This run uses the IHP SG13G2 PDK with a modified .lib file. The gates' delay, capacitance and power values were changed, so the results differ from those of the original IHP SG13G2. The other PDK files (.lef, .gds, wire RC) are unchanged.

==> src/rtl/menu_ctrl_gen.sv <==
// rtl/menu_ctrl_gen.sv - front-panel menu navigation and BCD config editor
// Decodes active-low buttons (with up/dn auto-repeat) and edits a shadow value committed on exit.
module menu_ctrl_gen #(
  parameter int N_CONF       = 5,
  parameter int DIGITS       = 6,
  parameter int CARRY        = 0,
  parameter int REPEAT_DELAY = 500,
  parameter int REPEAT_RATE  = 100,
  localparam int CI_W = (N_CONF > 1) ? $clog2(N_CONF) : 1,
  localparam int MI_W = $clog2(N_CONF + 1),
  localparam int VW   = DIGITS * 4
) (
  input  logic            clk,
  input  logic            rst_n,
  input  logic            ce,
  input  logic            btn_up,
  input  logic            btn_dn,
  input  logic            btn_lf,
  input  logic            btn_rt,
  output logic [CI_W-1:0] conf_index,
  input  logic [VW-1:0]   conf_value,
  output logic [VW-1:0]   conf_new_value,
  output logic            conf_set,
  output logic [MI_W-1:0] menu_index,
  output logic [DIGITS-1:0] cursor,
  output logic [1:0]      display_mode,
  output logic            enable_morse
);

  localparam int RC_W = $clog2(REPEAT_DELAY + 1);

  typedef enum logic [1:0] {S_MENU, S_LOAD, S_EDIT, S_MORSE} state_t;

  state_t            state_q, state_d;
  logic [MI_W-1:0]   menu_q, menu_d;
  logic [CI_W-1:0]   conf_idx_q, conf_idx_d;
  logic [VW-1:0]     shadow_q, shadow_d;
  logic [VW-1:0]     copy_q, copy_d;
  logic [DIGITS-1:0] cursor_q, cursor_d;
  logic              set_q, set_d;
  logic [1:0]        mode_q, mode_d;
  logic              morse_q, morse_d;
  logic [3:0]        btn_q, btn_d;
  logic [RC_W-1:0]   rep_up_q, rep_up_d;
  logic [RC_W-1:0]   rep_dn_q, rep_dn_d;

  logic [RC_W-1:0]   up_cnt_nxt, dn_cnt_nxt;
  logic              ev_lf, ev_rt, ev_up, ev_dn;
  logic              act_lf, act_rt, act_up, act_dn;

  // Counter holds ticks since press; at REPEAT_DELAY it fires and rewinds by REPEAT_RATE.
  function automatic logic [RC_W:0] repeat_step(input logic prev, input logic now,
                                                 input logic [RC_W-1:0] cnt);
    if (now)
      return '0;
    else if (prev)
      return {1'b1, RC_W'(1)};
    else if (cnt == RC_W'(REPEAT_DELAY))
      return {1'b1, RC_W'(REPEAT_DELAY - REPEAT_RATE + 1)};
    else
      return {1'b0, cnt + RC_W'(1)};
  endfunction

  function automatic logic [VW-1:0] clamp_bcd(input logic [VW-1:0] v);
    logic [VW-1:0] r;
    r = v;
    for (int i = 0; i < DIGITS; i++)
      if (v[4*i +: 4] > 4'd9) r[4*i +: 4] = 4'd9;
    return r;
  endfunction

  // Digits below the cursor see no carry; CARRY=0 keeps the chain cut at the cursor digit.
  function automatic logic [VW-1:0] bcd_step(input logic [VW-1:0] v,
                                             input logic [DIGITS-1:0] cur, input logic up);
    logic [VW-1:0] r;
    logic          c;
    logic          a;
    logic          co;
    logic [4:0]    t;
    r = v;
    c = 1'b0;
    for (int i = 0; i < DIGITS; i++) begin
      a = cur[i] | c;
      if (up) begin
        t  = {1'b0, v[4*i +: 4]} + {4'd0, a};
        co = (t > 5'd9);
        if (co) t = t - 5'd10;
      end else begin
        t  = {1'b0, v[4*i +: 4]} + 5'd10 - {4'd0, a};
        co = (t < 5'd10);
        if (!co) t = t - 5'd10;
      end
      r[4*i +: 4] = t[3:0];
      c = (CARRY != 0) && co;
    end
    return r;
  endfunction

  assign ev_lf = btn_q[3] & ~btn_lf;
  assign ev_rt = btn_q[2] & ~btn_rt;
  assign {ev_up, up_cnt_nxt} = repeat_step(btn_q[1], btn_up, rep_up_q);
  assign {ev_dn, dn_cnt_nxt} = repeat_step(btn_q[0], btn_dn, rep_dn_q);

  assign act_lf = ev_lf;
  assign act_rt = ev_rt & ~ev_lf;
  assign act_up = ev_up & ~ev_lf & ~ev_rt;
  assign act_dn = ev_dn & ~ev_lf & ~ev_rt & ~ev_up;

  always_comb begin
    state_d    = state_q;
    menu_d     = menu_q;
    conf_idx_d = conf_idx_q;
    shadow_d   = shadow_q;
    copy_d     = copy_q;
    cursor_d   = cursor_q;
    set_d      = 1'b0;
    mode_d     = mode_q;
    morse_d    = morse_q;
    btn_d      = btn_q;
    rep_up_d   = rep_up_q;
    rep_dn_d   = rep_dn_q;
    if (ce) begin
      btn_d    = {btn_lf, btn_rt, btn_up, btn_dn};
      rep_up_d = up_cnt_nxt;
      rep_dn_d = dn_cnt_nxt;
      case (state_q)
        S_MENU: begin
          if (act_rt) begin
            if (menu_q == '0) begin
              state_d = S_MORSE;
            end else begin
              conf_idx_d = CI_W'(menu_q - MI_W'(1));
              state_d    = S_LOAD;
            end
          end else if (act_up) begin
            menu_d = (menu_q == '0) ? MI_W'(N_CONF) : menu_q - MI_W'(1);
          end else if (act_dn) begin
            menu_d = (menu_q == MI_W'(N_CONF)) ? '0 : menu_q + MI_W'(1);
          end
        end
        S_LOAD: begin
          shadow_d = clamp_bcd(conf_value);
          copy_d   = clamp_bcd(conf_value);
          cursor_d = DIGITS'(1);
          state_d  = S_EDIT;
        end
        S_EDIT: begin
          if (act_lf) begin
            state_d = S_MENU;
            set_d   = (shadow_q != copy_q);
          end else if (act_rt) begin
            cursor_d = {cursor_q[DIGITS-2:0], cursor_q[DIGITS-1]};
          end else if (act_up) begin
            shadow_d = bcd_step(shadow_q, cursor_q, 1'b1);
          end else if (act_dn) begin
            shadow_d = bcd_step(shadow_q, cursor_q, 1'b0);
          end
        end
        S_MORSE: begin
          if (act_lf) state_d = S_MENU;
        end
        default: state_d = S_MENU;
      endcase
      mode_d  = (state_d == S_MORSE) ? 2'd2 :
                (state_d == S_MENU)  ? 2'd0 : 2'd1;
      morse_d = (state_d == S_MORSE);
    end
  end

  always_ff @(posedge clk) begin
    if (!rst_n) begin
      state_q    <= S_MENU;
      menu_q     <= '0;
      conf_idx_q <= '0;
      shadow_q   <= '0;
      copy_q     <= '0;
      cursor_q   <= DIGITS'(1);
      set_q      <= 1'b0;
      mode_q     <= 2'd0;
      morse_q    <= 1'b0;
      btn_q      <= '1;
      rep_up_q   <= '0;
      rep_dn_q   <= '0;
    end else begin
      state_q    <= state_d;
      menu_q     <= menu_d;
      conf_idx_q <= conf_idx_d;
      shadow_q   <= shadow_d;
      copy_q     <= copy_d;
      cursor_q   <= cursor_d;
      set_q      <= set_d;
      mode_q     <= mode_d;
      morse_q    <= morse_d;
      btn_q      <= btn_d;
      rep_up_q   <= rep_up_d;
      rep_dn_q   <= rep_dn_d;
    end
  end

  assign conf_index     = conf_idx_q;
  assign conf_new_value = shadow_q;
  assign conf_set       = set_q;
  assign menu_index     = menu_q;
  assign cursor         = cursor_q;
  assign display_mode   = mode_q;
  assign enable_morse   = morse_q;

endmodule
==> config.mk <==
export PLATFORM = ihp-sg13g2
export DESIGN_NAME = menu_ctrl_gen
export DESIGN_NICKNAME = d
export VERILOG_FILES = /design/src/rtl/menu_ctrl_gen.sv
export SDC_FILE = /design/constraint.sdc
export NUM_CORES = 1
export LEC_CHECK = 0
export BUFFER_PORTS_ARGS = -buffer_cell sg13g2_buf_2
export CORE_MARGIN = 25
export CORE_UTILIZATION = 30
export CTS_CLUSTER_DIAMETER = 120
export DETAILED_ROUTE_END_ITERATION = 8
export GPL_TIMING_DRIVEN = 0
export LIB_FILES = /design/modified/sg13g2_stdcell_typ_1p20V_25C.lib
export PLACE_DENSITY = 0.46
export SLEW_MARGIN = 20
export SYNTH_ARGS = -nofsm -noshare
export SYNTH_HDL_FRONTEND = slang
export SYNTH_SLANG_ARGS = --single-unit
==> constraint.sdc <==
create_clock -name clk -period 3.4 [get_ports clk]
set_input_delay 0.17 -clock clk [delete_from_list [all_inputs] [get_ports clk]]
set_output_delay 0.17 -clock clk [all_outputs]
set_load 0.01 [all_outputs]
==> ihp-sg13g2_excerpts/config.mk <==
# From ihp-sg13g2/config.mk (excerpt)
# The design's config.mk overrides what is set with ?=.
export DONT_USE_CELLS += \
sg13g2_lgcp_1 \
sg13g2_sighold \
sg13g2_slgcp_1 \
sg13g2_dfrbp_2
export CORE_MARGIN ?= 17.5
export PLACE_DENSITY ?= 0.65
export MIN_ROUTING_LAYER    ?= Metal2
export MAX_ROUTING_LAYER    ?= Metal5
==> ihp-sg13g2_excerpts/tech.lef <==
# From ihp-sg13g2/lef/sg13g2_tech.lef (excerpt)
LAYER Metal1
  TYPE ROUTING ;
  DIRECTION HORIZONTAL ;
  PITCH 0.42 ;
  WIDTH 0.16 ;
END Metal1
LAYER Metal2
  TYPE ROUTING ;
  DIRECTION VERTICAL ;
  PITCH 0.48 ;
  WIDTH 0.20 ;
END Metal2
LAYER Metal3
  TYPE ROUTING ;
  DIRECTION HORIZONTAL ;
  PITCH 0.42 ;
  WIDTH 0.20 ;
END Metal3
LAYER Metal4
  TYPE ROUTING ;
  DIRECTION VERTICAL ;
  PITCH 0.48 ;
  WIDTH 0.20 ;
END Metal4
LAYER Metal5
  TYPE ROUTING ;
  DIRECTION HORIZONTAL ;
  PITCH 0.42 ;
  WIDTH 0.20 ;
END Metal5
# From ihp-sg13g2/lef/sg13g2_stdcell.lef (excerpt)
SITE CoreSite
  CLASS CORE ;
  SIZE 0.48 BY 3.78 ;
END CoreSite
==> ihp-sg13g2_excerpts/setRC.tcl <==
# From ihp-sg13g2/setRC.tcl (excerpt)
# Resistance in kohm and capacitance in pF, per um of wire. Final timing uses extracted values instead.
set_layer_rc -layer Metal2 -resistance 2.53519E-03 -capacitance 1.69121E-04
set_layer_rc -layer Metal3 -resistance 1.54329E-03 -capacitance 1.82832E-04
set_layer_rc -layer Metal4 -resistance 6.31424E-04 -capacitance 1.66454E-04
set_layer_rc -layer Metal5 -resistance 6.84051E-04 -capacitance 8.57431E-05
set_wire_rc -signal -resistance 2.07259E-03 -capacitance 1.73072E-04
set_wire_rc -clock -resistance 2.48603E-03 -capacitance 1.44812E-04
==> ihp-sg13g2_excerpts/modified/cells.lib <==
/* modified .lib: these are not the original PDK's values */
/* Excerpt of the modified library that the flow read. Cells: for some kinds of gate, the type with
   the most total area after synthesis of the first run. It also covers part of the worst setup path
   after layout of the first run. Some of that path's arcs have their delay table, with only the
   index points near the path's slews and loads. Where several tables fit an arc's edges, the
   slowest sets its delay; tables that set no delay on this path are left out. Further tables are
   examples, with their first few index points only. Other cells, attributes and tables are omitted.
   */
/* /design/modified/sg13g2_stdcell_typ_1p20V_25C.lib (modified) */
library (sg13g2_stdcell_typ_1p20V_25C) {
  delay_model : table_lookup;
  capacitive_load_unit (1,pf);
  leakage_power_unit : "1pW";
  time_unit : "1ns";
  voltage_unit : "1V";
  nom_voltage : 1.2;
  power_lut_template (POWER_7x7ds1) {
    variable_1 : input_transition_time;
    variable_2 : total_output_net_capacitance;
  }
  lu_table_template (TIMING_DELAY_7x7ds1) {
    variable_1 : input_net_transition;
    variable_2 : total_output_net_capacitance;
  }
  power_lut_template (passive_POWER_7x1ds1) {
    variable_1 : input_transition_time;
  }
  cell (sg13g2_a21oi_1) {
    area : 9.072;
    cell_leakage_power : 148.82;
    pin (Y) {
      direction : "output";
      function : "!((A1*A2)+B1)";
      max_capacitance : 0.3;
      internal_power () {
        related_pin : "B1";
        rise_power (POWER_7x7ds1) {
          index_1 ("0.0186, 0.0966, 0.174");
          index_2 ("0.001, 0.0234, 0.039");
          values ( \
            "0.00165358, 0.00198351, 0.00195307", \
            "0.00160976, 0.00180001, 0.00183542", \
            "0.00172331, 0.00174356, 0.00178744" \
          );
        }
      }
    }
    pin (A1) {
      direction : "input";
      capacitance : 0.00220016;
    }
    pin (A2) {
      direction : "input";
      capacitance : 0.00222613;
    }
    pin (B1) {
      direction : "input";
      capacitance : 0.00210115;
    }
  }
  cell (sg13g2_a221oi_1) {
    area : 14.5152;
    pin (Y) {
      direction : "output";
      function : "!((A1*A2)+(B1*B2)+C1)";
      max_capacitance : 0.3;
      timing () {
        related_pin : "B1";
        timing_sense : negative_unate;
        timing_type : combinational;
        when : "(A1 * !A2 * B2 * !C1)";
        cell_rise (TIMING_DELAY_7x7ds1) {
          index_1 ("0.0186, 0.0966");
          index_2 ("0.001, 0.0234");
          values ( \
            "0.169875, 0.527293", \
            "0.217347, 0.580191" \
          );
        }
      }
    }
    pin (A1) {
      direction : "input";
      capacitance : 0.00216558;
    }
    pin (A2) {
      direction : "input";
      capacitance : 0.0021918;
    }
    pin (B1) {
      direction : "input";
      capacitance : 0.00213491;
    }
    pin (B2) {
      direction : "input";
      capacitance : 0.00220503;
    }
    pin (C1) {
      direction : "input";
      capacitance : 0.00208481;
    }
  }
  cell (sg13g2_and2_1) {
    area : 9.072;
    cell_leakage_power : 243.57;
    pin (X) {
      direction : "output";
      function : "(A*B)";
      max_capacitance : 0.3;
      timing () {
        related_pin : "A";
        timing_sense : positive_unate;
        timing_type : combinational;
        cell_rise (TIMING_DELAY_7x7ds1) {
          index_1 ("0.0186, 0.0966");
          index_2 ("0.001, 0.0234");
          values ( \
            "0.0649715, 0.13238", \
            "0.0965175, 0.16488" \
          );
        }
      }
    }
    pin (A) {
      direction : "input";
      capacitance : 0.00205947;
    }
    pin (B) {
      direction : "input";
      capacitance : 0.00205426;
    }
  }
  cell (sg13g2_buf_1) {
    area : 7.2576;
    cell_leakage_power : 115.833;
    pin (X) {
      direction : "output";
      function : "A";
      max_capacitance : 0.3;
    }
    pin (A) {
      direction : "input";
      capacitance : 0.00183335;
    }
  }
  cell (sg13g2_buf_2) {
    area : 9.072;
    pin (X) {
      direction : "output";
      function : "A";
      max_capacitance : 0.6;
      timing () {
        related_pin : "A";
        timing_sense : positive_unate;
        timing_type : combinational;
        cell_rise (TIMING_DELAY_7x7ds1) {
          index_1 ("0.0186, 0.0966, 0.174, 0.3294, 0.6408");
          index_2 ("0.001, 0.0468, 0.078, 0.1296");
          values ( \
            "0.0768136, 0.172897, 0.232855, 0.331428", \
            "0.128107, 0.225671, 0.285563, 0.384067", \
            "0.161294, 0.260888, 0.320872, 0.419498", \
            "0.209325, 0.314712, 0.37372, 0.471772", \
            "0.275284, 0.394216, 0.452604, 0.549676" \
          );
        }
      }
    }
    pin (A) {
      direction : "input";
      capacitance : 0.0021216;
    }
  }
  cell (sg13g2_dfrbpq_1) {
    area : 48.9888;
    cell_leakage_power : 643.25;
    pin (Q) {
      direction : "output";
      function : "IQ";
      max_capacitance : 0.3;
      timing () {
        related_pin : "CLK";
        timing_sense : non_unate;
        timing_type : rising_edge;
        cell_rise (TIMING_DELAY_7x7ds1) {
          index_1 ("0.0186, 0.0966, 0.174");
          index_2 ("0.001, 0.0234");
          values ( \
            "0.200079, 0.283592", \
            "0.24817, 0.332419", \
            "0.281027, 0.36512" \
          );
        }
      }
    }
    pin (CLK) {
      direction : "input";
      capacitance : 0.0026035;
      internal_power () {
        rise_power (passive_POWER_7x1ds1) {
          index_1 ("0.0186, 0.0966, 0.174");
          values ( \
            "0.00950025, 0.00916803, 0.00919073" \
          );
        }
      }
    }
    pin (D) {
      direction : "input";
      capacitance : 0.00133444;
    }
    pin (RESET_B) {
      direction : "input";
      capacitance : 0.00478146;
    }
    ff (IQ,IQN) {
      clear : "RESET_B'";
      clocked_on : "CLK";
      next_state : "D";
    }
  }
  cell (sg13g2_inv_1) {
    area : 5.4432;
    cell_leakage_power : 82.5342;
    pin (Y) {
      direction : "output";
      function : "!(A)";
      max_capacitance : 0.3;
      timing () {
        related_pin : "A";
        timing_sense : negative_unate;
        timing_type : combinational;
        cell_rise (TIMING_DELAY_7x7ds1) {
          index_1 ("0.0186, 0.0966");
          index_2 ("0.001, 0.0234");
          values ( \
            "0.024472, 0.101027", \
            "0.0474017, 0.151581" \
          );
        }
      }
    }
    pin (A) {
      direction : "input";
      capacitance : 0.00237998;
    }
  }
  cell (sg13g2_mux2_1) {
    area : 18.144;
    cell_leakage_power : 443.41;
    pin (X) {
      direction : "output";
      function : "(!S*A0)+(S*A1)";
      max_capacitance : 0.3;
      timing () {
        related_pin : "A0";
        timing_sense : positive_unate;
        timing_type : combinational;
        cell_rise (TIMING_DELAY_7x7ds1) {
          index_1 ("0.0186, 0.0966");
          index_2 ("0.001, 0.0234, 0.039");
          values ( \
            "0.139195, 0.263619, 0.341827", \
            "0.201765, 0.326775, 0.405154" \
          );
        }
      }
    }
    pin (A0) {
      direction : "input";
      capacitance : 0.00266933;
    }
    pin (A1) {
      direction : "input";
      capacitance : 0.00276923;
    }
    pin (S) {
      direction : "input";
      capacitance : 0.0048483;
    }
  }
  cell (sg13g2_nand2_1) {
    area : 7.2576;
    cell_leakage_power : 87.7452;
    pin (Y) {
      direction : "output";
      function : "!(A*B)";
      max_capacitance : 0.3;
    }
    pin (A) {
      direction : "input";
      capacitance : 0.00222217;
    }
    pin (B) {
      direction : "input";
      capacitance : 0.00229315;
    }
  }
  cell (sg13g2_nand4_1) {
    area : 10.8864;
    pin (Y) {
      direction : "output";
      function : "!(A*B*C*D)";
      max_capacitance : 0.3;
      timing () {
        related_pin : "B";
        timing_sense : negative_unate;
        timing_type : combinational;
        cell_fall (TIMING_DELAY_7x7ds1) {
          index_1 ("0.0966, 0.174");
          index_2 ("0.001, 0.0234");
          values ( \
            "0.124294, 0.359968", \
            "0.147886, 0.398842" \
          );
        }
      }
    }
    pin (A) {
      direction : "input";
      capacitance : 0.00221069;
    }
    pin (B) {
      direction : "input";
      capacitance : 0.00231796;
    }
    pin (C) {
      direction : "input";
      capacitance : 0.00233238;
    }
    pin (D) {
      direction : "input";
      capacitance : 0.00230949;
    }
  }
  cell (sg13g2_nor2_1) {
    area : 7.2576;
    cell_leakage_power : 92.8743;
    pin (Y) {
      direction : "output";
      function : "!(A+B)";
      max_capacitance : 0.3;
      timing () {
        related_pin : "A";
        timing_sense : negative_unate;
        timing_type : combinational;
        cell_rise (TIMING_DELAY_7x7ds1) {
          index_1 ("0.0186, 0.0966, 0.174");
          index_2 ("0.001, 0.0234, 0.039");
          values ( \
            "0.060405, 0.249, 0.378282", \
            "0.0944793, 0.293818, 0.423534", \
            "0.112994, 0.332922, 0.464293" \
          );
        }
      }
    }
    pin (A) {
      direction : "input";
      capacitance : 0.00249336;
    }
    pin (B) {
      direction : "input";
      capacitance : 0.00239363;
    }
  }
  cell (sg13g2_o21ai_1) {
    area : 9.072;
    cell_leakage_power : 120.308;
    pin (Y) {
      direction : "output";
      function : "!((A1+A2)*B1)";
      max_capacitance : 0.3;
      timing () {
        related_pin : "B1";
        timing_sense : negative_unate;
        timing_type : combinational;
        when : "(!A1 * A2)";
        cell_rise (TIMING_DELAY_7x7ds1) {
          index_1 ("0.0966, 0.174");
          index_2 ("0.001, 0.0234, 0.039");
          values ( \
            "0.0629899, 0.185543, 0.252858", \
            "0.0787655, 0.231147, 0.303976" \
          );
        }
      }
      internal_power () {
        related_pin : "B1";
        rise_power (POWER_7x7ds1) {
          index_1 ("0.0186, 0.0966");
          index_2 ("0.001, 0.0234, 0.039");
          values ( \
            "0.0012083, 0.00157471, 0.00156927", \
            "0.00109887, 0.00140631, 0.00143412" \
          );
        }
      }
    }
    pin (A1) {
      direction : "input";
      capacitance : 0.0030344;
    }
    pin (A2) {
      direction : "input";
      capacitance : 0.00300654;
    }
    pin (B1) {
      direction : "input";
      capacitance : 0.00288867;
    }
  }
  cell (sg13g2_or2_1) {
    area : 9.072;
    cell_leakage_power : 220.598;
    pin (X) {
      direction : "output";
      function : "(A+B)";
      max_capacitance : 0.3;
    }
    pin (A) {
      direction : "input";
      capacitance : 0.0021725;
    }
    pin (B) {
      direction : "input";
      capacitance : 0.00202147;
    }
  }
  cell (sg13g2_or4_1) {
    area : 14.5152;
    pin (X) {
      direction : "output";
      function : "(A+B+C+D)";
      max_capacitance : 0.3;
      timing () {
        related_pin : "C";
        timing_sense : positive_unate;
        timing_type : combinational;
        cell_fall (TIMING_DELAY_7x7ds1) {
          index_1 ("0.0966, 0.174");
          index_2 ("0.001, 0.0234");
          values ( \
            "0.27053, 0.393592", \
            "0.300656, 0.424922" \
          );
        }
      }
    }
    pin (A) {
      direction : "input";
      capacitance : 0.00227731;
    }
    pin (B) {
      direction : "input";
      capacitance : 0.00219749;
    }
    pin (C) {
      direction : "input";
      capacitance : 0.00216866;
    }
    pin (D) {
      direction : "input";
      capacitance : 0.00209642;
    }
  }
  cell (sg13g2_tiehi) {
    area : 7.2576;
    cell_leakage_power : 81.2925;
    pin (L_HI) {
      direction : "output";
      function : "1";
    }
  }
  cell (sg13g2_xor2_1) {
    area : 14.5152;
    cell_leakage_power : 179.272;
    pin (X) {
      direction : "output";
      function : "(A^B)";
      max_capacitance : 0.3;
      timing () {
        related_pin : "A";
        timing_sense : non_unate;
        timing_type : combinational;
        cell_rise (TIMING_DELAY_7x7ds1) {
          index_1 ("0.0186, 0.0966");
          index_2 ("0.001, 0.0234");
          values ( \
            "0.0810422, 0.26312", \
            "0.120529, 0.308798" \
          );
        }
      }
    }
    pin (A) {
      direction : "input";
      capacitance : 0.00453876;
    }
    pin (B) {
      direction : "input";
      capacitance : 0.00405713;
    }
  }
}
The following results are with the modified .lib, not the original.
# ---- Yosys cells after proc, flatten, opt, wreduce, memory -nomap -nowiden
# Cells that the tools add are included.
dict set report totals {
  out_inout_bits 40
  register_bits 88
  elab_cells 146
  in_bits 31
}
dict set report classes {
  muxes 43
  n_lt_le_gt_ge 18
  n_bitwise 15
  n_reduce_logical 12
  n_addsub 34
  eq_ne 12
}
# operator n
set op_table {}
lappend op_table {{two-way mux 24 bit} 4}
lappend op_table {{two-way mux 4 bit} 18}
lappend op_table {{two-way mux 10 bit} 6}
lappend op_table {{case mux 24 bit (2 select lines)} 1}
lappend op_table {{subtractor 4 bit (second input constant)} 12}
lappend op_table {{adder 4 x 1 -> 5 bit} 6}
lappend op_table {{adder 4 x 4 -> 5 bit (second input constant)} 6}
lappend op_table {{> comparator 5 x 4 -> 1 bit (second input constant)} 6}
lappend op_table {{less-than comparator 5 x 4 -> 1 bit (second input constant)} 6}
lappend op_table {{subtractor 5 x 1 -> 5 bit} 6}
lappend op_table {{> comparator 4 bit (second input constant)} 6}
lappend op_table {{!= test 24 bit} 1}
lappend op_table {{adder 9 x 1 -> 9 bit (second input constant)} 2}
lappend op_table {{== test 9 bit (second input constant)} 2}
lappend op_table {{AND reduction 4 bit} 4}
lappend op_table {{two-way mux 3 bit} 4}
lappend op_table {{two-way mux 6 bit} 2}
lappend op_table {{case mux 6 bit (2 select lines)} 1}
lappend op_table {{two-way mux 2 bit} 5}
lappend op_table {{AND 1 bit} 8}
lappend op_table {{inverter 1 bit} 7}
lappend op_table {{== test 2 bit (second input constant)} 3}
lappend op_table {{!= test 2 bit (second input constant)} 3}
lappend op_table {{case mux 2 bit (3 select lines)} 1}
lappend op_table {{other kinds (12)} 14}

# ---- Depth between registers and ports, before layout
# Gate-level depths: netlist of the first run.
dict set report logic_depth {
  depth_word 12
  mapped_depth 10
  mapped_depth_nobuf 7
}

# ---- Worst setup path before layout of the first run
# Ideal clock, no wire load.
dict set report synth_path {
  path_kind {reg2reg}
  start {reg rep_up_q[5]}
  end {reg shadow_q[14] (netlist: conf_new_value[14])}
  stages_incl_launch_ff 10
  required_ps 3218
  t_arrival_ps 1899
  path_buffers 2
  setup_time_ps 182
  period_less_slack_ps 2081
  path_slack_ps 1319
  path_cell_list {dfrbpq_1 > nand4_1 > or4_1 > a21o_1 > buf_8 > buf_16 > mux2_1 > nand2b_1 > a221oi_1 > a21oi_2}
}
dict set report synth_via {
  elab_chain_len 10
  elab_cells_between_ends 14
  classes_between {eq/ne (2); mux (7); bitwise (4); reduce/logical (1)}
}
# element line_no
set synth_rtl {}
lappend synth_rtl {{from (decl)} 44} ;# logic [RC_W-1:0] rep_up_q, rep_up_d;
lappend synth_rtl {{from (signal assigned)} 195} ;# rep_up_q <= rep_up_d;
lappend synth_rtl {{== test 9 bit (*)} 58} ;# else if (cnt == RC_W'(REPEAT_DELAY))
lappend synth_rtl {{two-way mux 10 bit (*)} 58}
lappend synth_rtl {{two-way mux 10 bit (*)} 56} ;# else if (prev)
lappend synth_rtl {{two-way mux 10 bit (*)} 54} ;# if (now)
lappend synth_rtl {{AND 1 bit (2 in a row)} 106} ;# assign act_up = ev_up & ~ev_lf & ~ev_rt;
lappend synth_rtl {{two-way mux 24 bit} 153} ;# end else if (act_up) begin
lappend synth_rtl {{two-way mux 24 bit} 151} ;# end else if (act_rt) begin
lappend synth_rtl {{two-way mux 24 bit} 148} ;# if (act_lf) begin
lappend synth_rtl {{case mux 24 bit (2 select lines)} 126} ;# case (state_q)
lappend synth_rtl {{to (signal assigned)} 188} ;# shadow_q <= shadow_d;
lappend synth_rtl {{to (decl)} 37} ;# logic [VW-1:0] shadow_q, shadow_d;
# Mark *: on every way between the ends. The rest lies on a longest branch, timed or not. The select of a mux whose other input is x is not followed.
# A chain may end at the register's enable or synchronous reset.

# ---- Worst setup path after layout of the first run
dict set report layout_path {
  start {reg rep_up_q[5]}
  end {reg shadow_q[1] (netlist: conf_new_value[1])}
}
# Same word-level chain as after synthesis.

# ---- The excerpt's cells in the synthesized netlist of the first run
# cell_type n total_area_um2
set synth_cells_by_type {}
lappend synth_cells_by_type {dfrbpq_1 87 4262.0}
lappend synth_cells_by_type {a21oi_1 76 689.5}
lappend synth_cells_by_type {o21ai_1 70 635.0}
lappend synth_cells_by_type {nor2_1 82 595.1}
lappend synth_cells_by_type {nand2_1 66 479.0}
lappend synth_cells_by_type {buf_1 60 435.5}
lappend synth_cells_by_type {xor2_1 20 290.3}
lappend synth_cells_by_type {a221oi_1 18 261.3}
lappend synth_cells_by_type {nand4_1 23 250.4}
lappend synth_cells_by_type {mux2_1 11 199.6}
lappend synth_cells_by_type {and2_1 20 181.4}
lappend synth_cells_by_type {inv_1 32 174.2}
lappend synth_cells_by_type {or2_1 10 90.7}
lappend synth_cells_by_type {or4_1 5 72.6}
lappend synth_cells_by_type {buf_2 6 54.4}
lappend synth_cells_by_type {tiehi 1 7.3}
lappend synth_cells_by_type {{other types (22)} 225 2612.2}
lappend synth_cells_by_type {{all cells} 812 11290.4}

# ---- Cell delays on the worst setup path of the routed design of the first run
# Extracted parasitics: loads include the wires, and delays are computed at the effective capacitance, not at the whole load.
dict set report layout_launch {
  path_kind {reg2reg}
  launch_clk_at_ns 0.3909
}
# cell_type arc edges input_wire_delay_ns in_slew_ns output_load_pF arc_delay_ns out_arrival_ns
set layout_path_arcs {}
lappend layout_path_arcs {dfrbpq_1 {CLK to Q} {rise to rise} 0.0000 0.0422 0.0167 0.2732 0.6642}
lappend layout_path_arcs {nand4_1 {B to Y} {rise to fall} 0.0003 0.0971 0.0075 0.1924 0.8568}
lappend layout_path_arcs {or4_1 {C to X} {fall to fall} 0.0001 0.1590 0.0130 0.3612 1.2181}
lappend layout_path_arcs {a21oi_2 {A2 to Y} {fall to rise} 0.0001 0.1047 0.0143 0.2159 1.4342}
lappend layout_path_arcs {buf_8 {A to X} {rise to rise} 0.0002 0.1564 0.0359 0.1734 1.6078}
lappend layout_path_arcs {buf_2 {A to X} {rise to rise} 0.0007 0.0498 0.0943 0.2837 1.8922}
lappend layout_path_arcs {buf_2 {A to X} {rise to rise} 0.0015 0.2703 0.0356 0.2683 2.1620}
lappend layout_path_arcs {buf_1 {A to X} {rise to rise} 0.0008 0.1188 0.0731 0.4019 2.5646}
lappend layout_path_arcs {nand3_1 {A to Y} {rise to fall} 0.0026 0.4126 0.0043 0.1912 2.7584}
lappend layout_path_arcs {o21ai_1 {B1 to Y} {fall to rise} 0.0000 0.1540 0.0042 0.0954 2.8538}
lappend layout_path_arcs {o21ai_1 {A2 to Y} {rise to fall} 0.0000 0.1526 0.0040 0.1100 2.9638}
lappend layout_path_arcs {a221oi_1 {B1 to Y} {fall to rise} 0.0000 0.0816 0.0081 0.3231 3.2870}
dict set report layout_capture {
  t_arrival_ns 3.2871
  required_ns 3.5379
  path_slack_ns 0.2508
}

The following results are with the modified .lib, not the original.
==> impl_metrics.py, run 1 <==
metrics = {
    "layout": {
        "finalNonFillerCells": 1055,
        "finalInstanceArea_sq_mm": 0.0139,
        "area_delta_synth_final_pct": 22.8,
        "layout_common_cells": "buf_1, dfrbpq_1, tiehi, nor2_1, a21oi_1",
        "antennaDiodeCount": 0,
        "final_nets": 1079,
        "final_common_cell": "buf_1",
        "drive_above_1_share": 0.124,
        "fill_cells": 2437,
    },
    "synth": {
        "ys.flop_type": "dfrbpq_1",
        "yosysWarnings": 1,
        "synth_area_sq_mm": 0.0113,
        "synth_seq_area_share": 0.377,
        "avgSynthCellArea_sq_um": 13.9,
        "synth_seq_cells": 87,
        "synth_cell_types": 38,
        "syn_inst": 812,
    },
    "floorplan": {
        "rows": 50,
        "num_tap_cells": 0,
        "dieArea_sq_mm": 0.0595,
        "die_x_microns": 244,
        "start_util": 0.309,
        "coreArea_sq_mm": 0.0366,
        "io_pins": 71,
        "die_h_microns": 244,
    },
    "power_and_ir_drop": {
        "p_sw_frac": 0.207,
        "power_leakage_uw": 2.01,
        "p_switching_uw": 564,
        "pwr-share-comb": 0.130,
        "internal_power_uw": 2160,
        "total_power_uw": 2720,
        "irDropWorstVdd_mv": 3.66,
        "p_seq_frac": 0.450,
        "p_clk_frac": 0.420,
        "pwr_density_cell_mw_per_mm2": 196,
    },
    "worst_setup_path": {
        "reg2reg_slack_ps": 250,
        "worstPathRequired_ps": 3540,
        "start_kind": "flop",
        "cp-end-kind": "flop",
        "crit_end": "conf_new_value[1]",
        "cp_max_fo": 8,
        "cp-startpoint": "rep_up_q[5]",
        "arrival_ps": 3290,
        "worst_r2r_endpoint": "conf_new_value[1]",
        "worstSetupPathType": "flop to flop",
        "r2r_cells": 11,
        "rr_startpoint": "rep_up_q[5]",
    },
    "placed_design": {
        "placed_cells": 1029,
        "port_buffers": 66,
        "placement.cell_area_sq_mm": 0.0130,
        "hpwl_microns": 28300,
        "gp_congestion": 0.481,
    },
    "clocking": {
        "cts_tree": "done",
        "cts_setup_buffers": 0,
        "clockBufferDepth": 2,
        "insertion_delay_ps": 390,
        "clock-sinks": 87,
        "post_cts_resized": 0,
        "cts_buffers": 17,
        "hold_buffers": 0,
        "cts-root-buf": "buf_8",
        "path_clk_slew_ps": 40,
        "h-tree-depth": 4,
    },
    "global_routing": {
        "grt_remaining_overflow": 0,
        "grt_pass1_vias": 6503,
        "antenna_found_initial": 0,
        "grtUsageTotal": 0.0801,
        "grt_pass1_wl_microns": 51400,
        "grt_max_degree": 17,
    },
    "sta": {
        "whs_ps": 69.8,
        "setup_viol": 0,
        "fin_skew_ps": 3.37,
        "finalCritPeriodShare": 0.926,
        "slew_headroom": 0.787,
        "setup_total_negative_slack_ps": 0,
        "drv_fanout": 1,
        "tightest_slew_ps": 534,
        "timing.final.hold_violations": 0,
        "max_freq_ghz": 0.318,
        "layout_min_cycle_time_ps": 3150,
        "slew_viol_final": 0,
        "rsz0062_at_grt": "false",
    },
    "run": {
        "cap_violations": 0,
    },
    "routing": {
        "drc": 0,
        "drt-total-wl_microns": 35500,
        "vias": 6510,
        "dr.pass1.iters": 5,
        "dr_wl_metal4_microns": 1520,
        "avgViaCountPerCell": 6.17,
        "drt.antenna.violating_nets": 0,
        "wl_metal3_microns": 17000,
        "wl_metal2_microns": 17000,
        "drtIter0Drc": 393,
        "wl_per_cell_microns": 33.7,
    },
    "outcome": {
        "outcome": "finished, violations left",
        "violations": "max-fanout violations",
    },
    "worst_hold_path": {
        "min-delay-start": "btn_lf",
        "worstHoldPathType": "input pin to flop",
    },
}
## metrics by stage
stage           util  setup WS, ps
3_3_place_gp   0.342           927
3_5_place_dp   0.355           112
5_1_grt        0.379          24.9
6_report       0.379           251
2_1_floorplan      -          1320
4_1_cts        0.379          97.2
## per-layer routing
metal,GRT usage,share of wire,vias up
Metal1,-,-,3251
Metal4,0.00125,0.043,3
Metal2,0.186,0.48,3041
Metal3,0.138,0.48,215
Metal5,0,0.00084,-
## registers in the layout, summed over array words and instances, names as in the netlist, 3 cells and up
name / cells
btn_q: 4
conf_index: 3
cursor: 6
menu_index: 3
rep_up_q: 9
copy_q: 24
rep_dn_q: 9
conf_new_value: 24
## power by group through the flow
stage | clock network (uW) | logic (uW) | registers [uW]
after floorplan | 0 | 191 | 1250
after global routing | 1210 | 389 | 1230
after global placement | 0 | 323 | 1240
after detailed placement | 0 | 348 | 1240
after CTS | 1160 | 350 | 1230
final | 1140 | 354 | 1230
## cells by family after synthesis
family	after synthesis	share of synthesized area
simple gates	367	0.286
compound gates	187	0.164
buf+inv	118	0.0985
flops	87	0.377
xor+xnor	39	0.0501
mux	13	0.0228
other cells	1	0.000643
## synthesized netlist by cell type (20+ instances only)
| cell type | count | area (sq um) |
|---|---|---|
| a21oi_1 | 76 | 689 |
| and2_1 | 20 | 181 |
| buf_1 | 60 | 435 |
| dfrbpq_1 | 87 | 4260 |
| inv_1 | 32 | 174 |
| nand2_1 | 66 | 479 |
| nand2b_1 | 28 | 254 |
| nand3_1 | 48 | 435 |
| nand4_1 | 23 | 250 |
| nor2_1 | 82 | 595 |
| nor2b_1 | 23 | 209 |
| nor3_1 | 35 | 318 |
| o21ai_1 | 70 | 635 |
| xor2_1 | 20 | 290 |
## area by class of cell
| cell class | instances | area, sq um | share of cell area |
|---|---|---|---|
| flip-flops and latches | 87 | 4260 | 0.307 |
| repair buffers | 131 | 1070 | 0.0774 |
| tie cells | 87 | 631 | 0.0455 |
| plain buffers | 86 | 938 | 0.0676 |
| inverters | 32 | 174 | 0.0126 |
| multi-input cells | 606 | 5910 | 0.426 |
| clock buffers | 26 | 880 | 0.0634 |
## worst min path at each step
stage / to / slack (ps) / cells past startpoint
CTS: btn_q[3] / 40 / 3
global route: btn_q[3] / 30 / 3
finish: btn_q[3] / 70 / 3
detailed placement: copy_q[3] / 420 / 2
floorplan: btn_q[0] / 340 / 2
global placement: btn_q[2] / 410 / 2
## critical path, stage by stage, from the launching register on
cell and delay, ps:
dfrbpq_1 270, nand4_1 190, or4_1 360, a21oi_2 220, buf_8 170, buf_2 280, buf_2 270, buf_1 400
nand3_1 190, o21ai_1 100, o21ai_1 110, a221oi_1 320
Note: power is estimated with default switching activity, not from simulation.
==> run 2, diff against run 1 <==
PLACE_DENSITY = 0.52   (was 0.46)
The following results are with the modified .lib, not the original.
==> impl_metrics.py, run 2 (synthesized netlist as in run 1, its figures left out) <==
metrics = {
    "outcome": {
        "outcome": "finished, violations left",
        "violations": "max-fanout violations",
    },
    "sta": {
        "layout_min_cycle_time_ps": 3200,
        "max_freq_ghz": 0.313,
        "setup_viol": 0,
        "slew_viol_final": 0,
        "drv_fanout": 1,
        "setup_ws_ps": 201,
        "timing.final.hold_violations": 0,
        "setup_total_negative_slack_ps": 0,
        "tightest_slew_ps": 499,
        "slew_headroom": 0.801,
        "finalCritPeriodShare": 0.941,
        "rsz0062_at_grt": "false",
        "fin_skew_ps": 3.58,
    },
    "placed_design": {
        "hpwl_microns": 27600,
        "gp_congestion": 0.486,
        "post-place-ws_ps": 75.6,
        "port_buffers": 66,
    },
    "floorplan": {
        "io_pins": 71,
        "start_util": 0.309,
        "dieArea_sq_mm": 0.0595,
        "die_x_microns": 244,
        "num_tap_cells": 0,
        "coreArea_sq_mm": 0.0366,
        "rows": 50,
        "die_h_microns": 244,
    },
    "routing": {
        "dr.pass1.iters": 4,
        "drt-total-wl_microns": 35000,
        "avgViaCountPerCell": 6.23,
        "wl_per_cell_microns": 33.2,
        "drt.antenna.violating_nets": 0,
        "drtIter0Drc": 424,
        "vias": 6574,
        "drc": 0,
    },
    "clocking": {
        "cts_buffers": 17,
        "cts-root-buf": "buf_8",
        "hold_buffers": 0,
        "cts_tree": "done",
        "clockBufferDepth": 2,
        "insertion_delay_ps": 400,
        "clock-sinks": 87,
        "h-tree-depth": 4,
        "path_clk_slew_ps": 40,
    },
    "global_routing": {
        "grt_pass1_wl_microns": 50000,
        "grt_max_degree": 17,
        "antenna_found_initial": 0,
        "grt_pass1_vias": 6456,
        "grtUsageTotal": 0.0782,
        "grt_remaining_overflow": 0,
    },
    "worst_setup_path": {
        "arrival_ps": 3370,
        "max_stage_delay_ps": 340,
        "crit_chain": "nand4_1 -> or4_1 -> a21o_1 -> buf_8 -> buf_16 -> buf_1 -> buf_8 -> buf_1 -> o21ai_1 -> a21oi_1 -> nor4_2 -> a21oi_1",
        "worstPathRequired_ps": 3570,
        "cp-startpoint": "rep_up_q[5]",
        "start_kind": "flop",
        "worst_r2r_endpoint": "conf_new_value[18]",
        "crit_end": "conf_new_value[18]",
        "worstSetupPathType": "flop to flop",
        "rr_startpoint": "rep_up_q[5]",
        "reg2reg_slack_ps": 200,
        "cp_max_fo": 8,
        "r2r_cells": 12,
        "cp-end-kind": "flop",
        "slowest_stage": "or4_1",
    },
    "layout": {
        "layout_common_cells": "buf_1, dfrbpq_1, tiehi, nor2_1, a21oi_1",
        "final_common_cell": "buf_1",
        "drive_above_1_share": 0.123,
        "final_nets": 1079,
        "antennaDiodeCount": 0,
        "area_delta_synth_final_pct": 22.8,
    },
    "worst_hold_path": {
        "worstHoldPathType": "input pin to flop",
        "min-delay-start": "btn_lf",
    },
    "run": {
        "cap_violations": 0,
    },
    "power_and_ir_drop": {
        "irDropWorstVdd_mv": 3.17,
        "pwr_density_cell_mw_per_mm2": 196,
        "power_leakage_uw": 2.02,
    },
}
run 2: layer usage:
layer | track usage | wire (microns) | up-vias
Metal1 | - | - | 3254
Metal2 | 0.173 | 15400 | 3017
Metal3 | 0.136 | 16900 | 285
Metal4 | 0.00359 | 2250 | 18
Metal5 | 0.00293 | 412 | -
run 2: through the flow:
stage / utilization / hold slack (ps) / total power, uW / instance area [sq um] / std cells
final: 0.379 / 53.3 / 2720 / 13900 / 1055
after global routing: 0.379 / 24.5 / 2820 / 13900 / 1055
after CTS: 0.379 / 21.4 / 2730 / 13900 / 1055
after detailed placement: 0.355 / 407 / 1590 / 13000 / 1029
after global placement: 0.342 / 394 / 1560 / 12500 / 964
after floorplan: - / 340 / 1440 / 11900 / 898
run 2: worst min path at each step:
stage,to,slack [ps],cells past startpoint
after global placement,btn_q[3],390,2
after CTS,btn_q[3],20,3
after detailed placement,btn_q[3],410,2
after floorplan,btn_q[0],340,2
final,btn_q[3],50,3
after global routing,btn_q[3],20,3
run 2: timing repair:
| item | 4_1_cts | 5_1_grt |
|---|---|---|
| resized for setup | 0 | 1 |
| setup buffers | 0 | 0 |
| setup endpoints to repair | 0 | 10 |
run 2: cell type report:
type | instances | area, sq um
inverter | 32 | 174
tie | 87 | 631
sequential | 87 | 4260
timing repair buffer | 131 | 1070
clock buffer | 26 | 880
fill | 2429 | 22700
buffer | 86 | 938
multi-input combinational | 606 | 5910
run 2: worst max-delay path, delay by kind of cell, from the launching register on:
family / cells / cell delay, ps
buffers and inverters: 5 / 1140
AND/OR/NAND/NOR: 3 / 730
AO/OA/AOI/OAI: 4 / 820
flip-flops: 1 / 280
run 2: where the power goes:
part           total [uW]  internal, uW  switching [uW]
Clock                1140           812             326
Sequential           1230          1220            9.81
Combinational         353           130             223
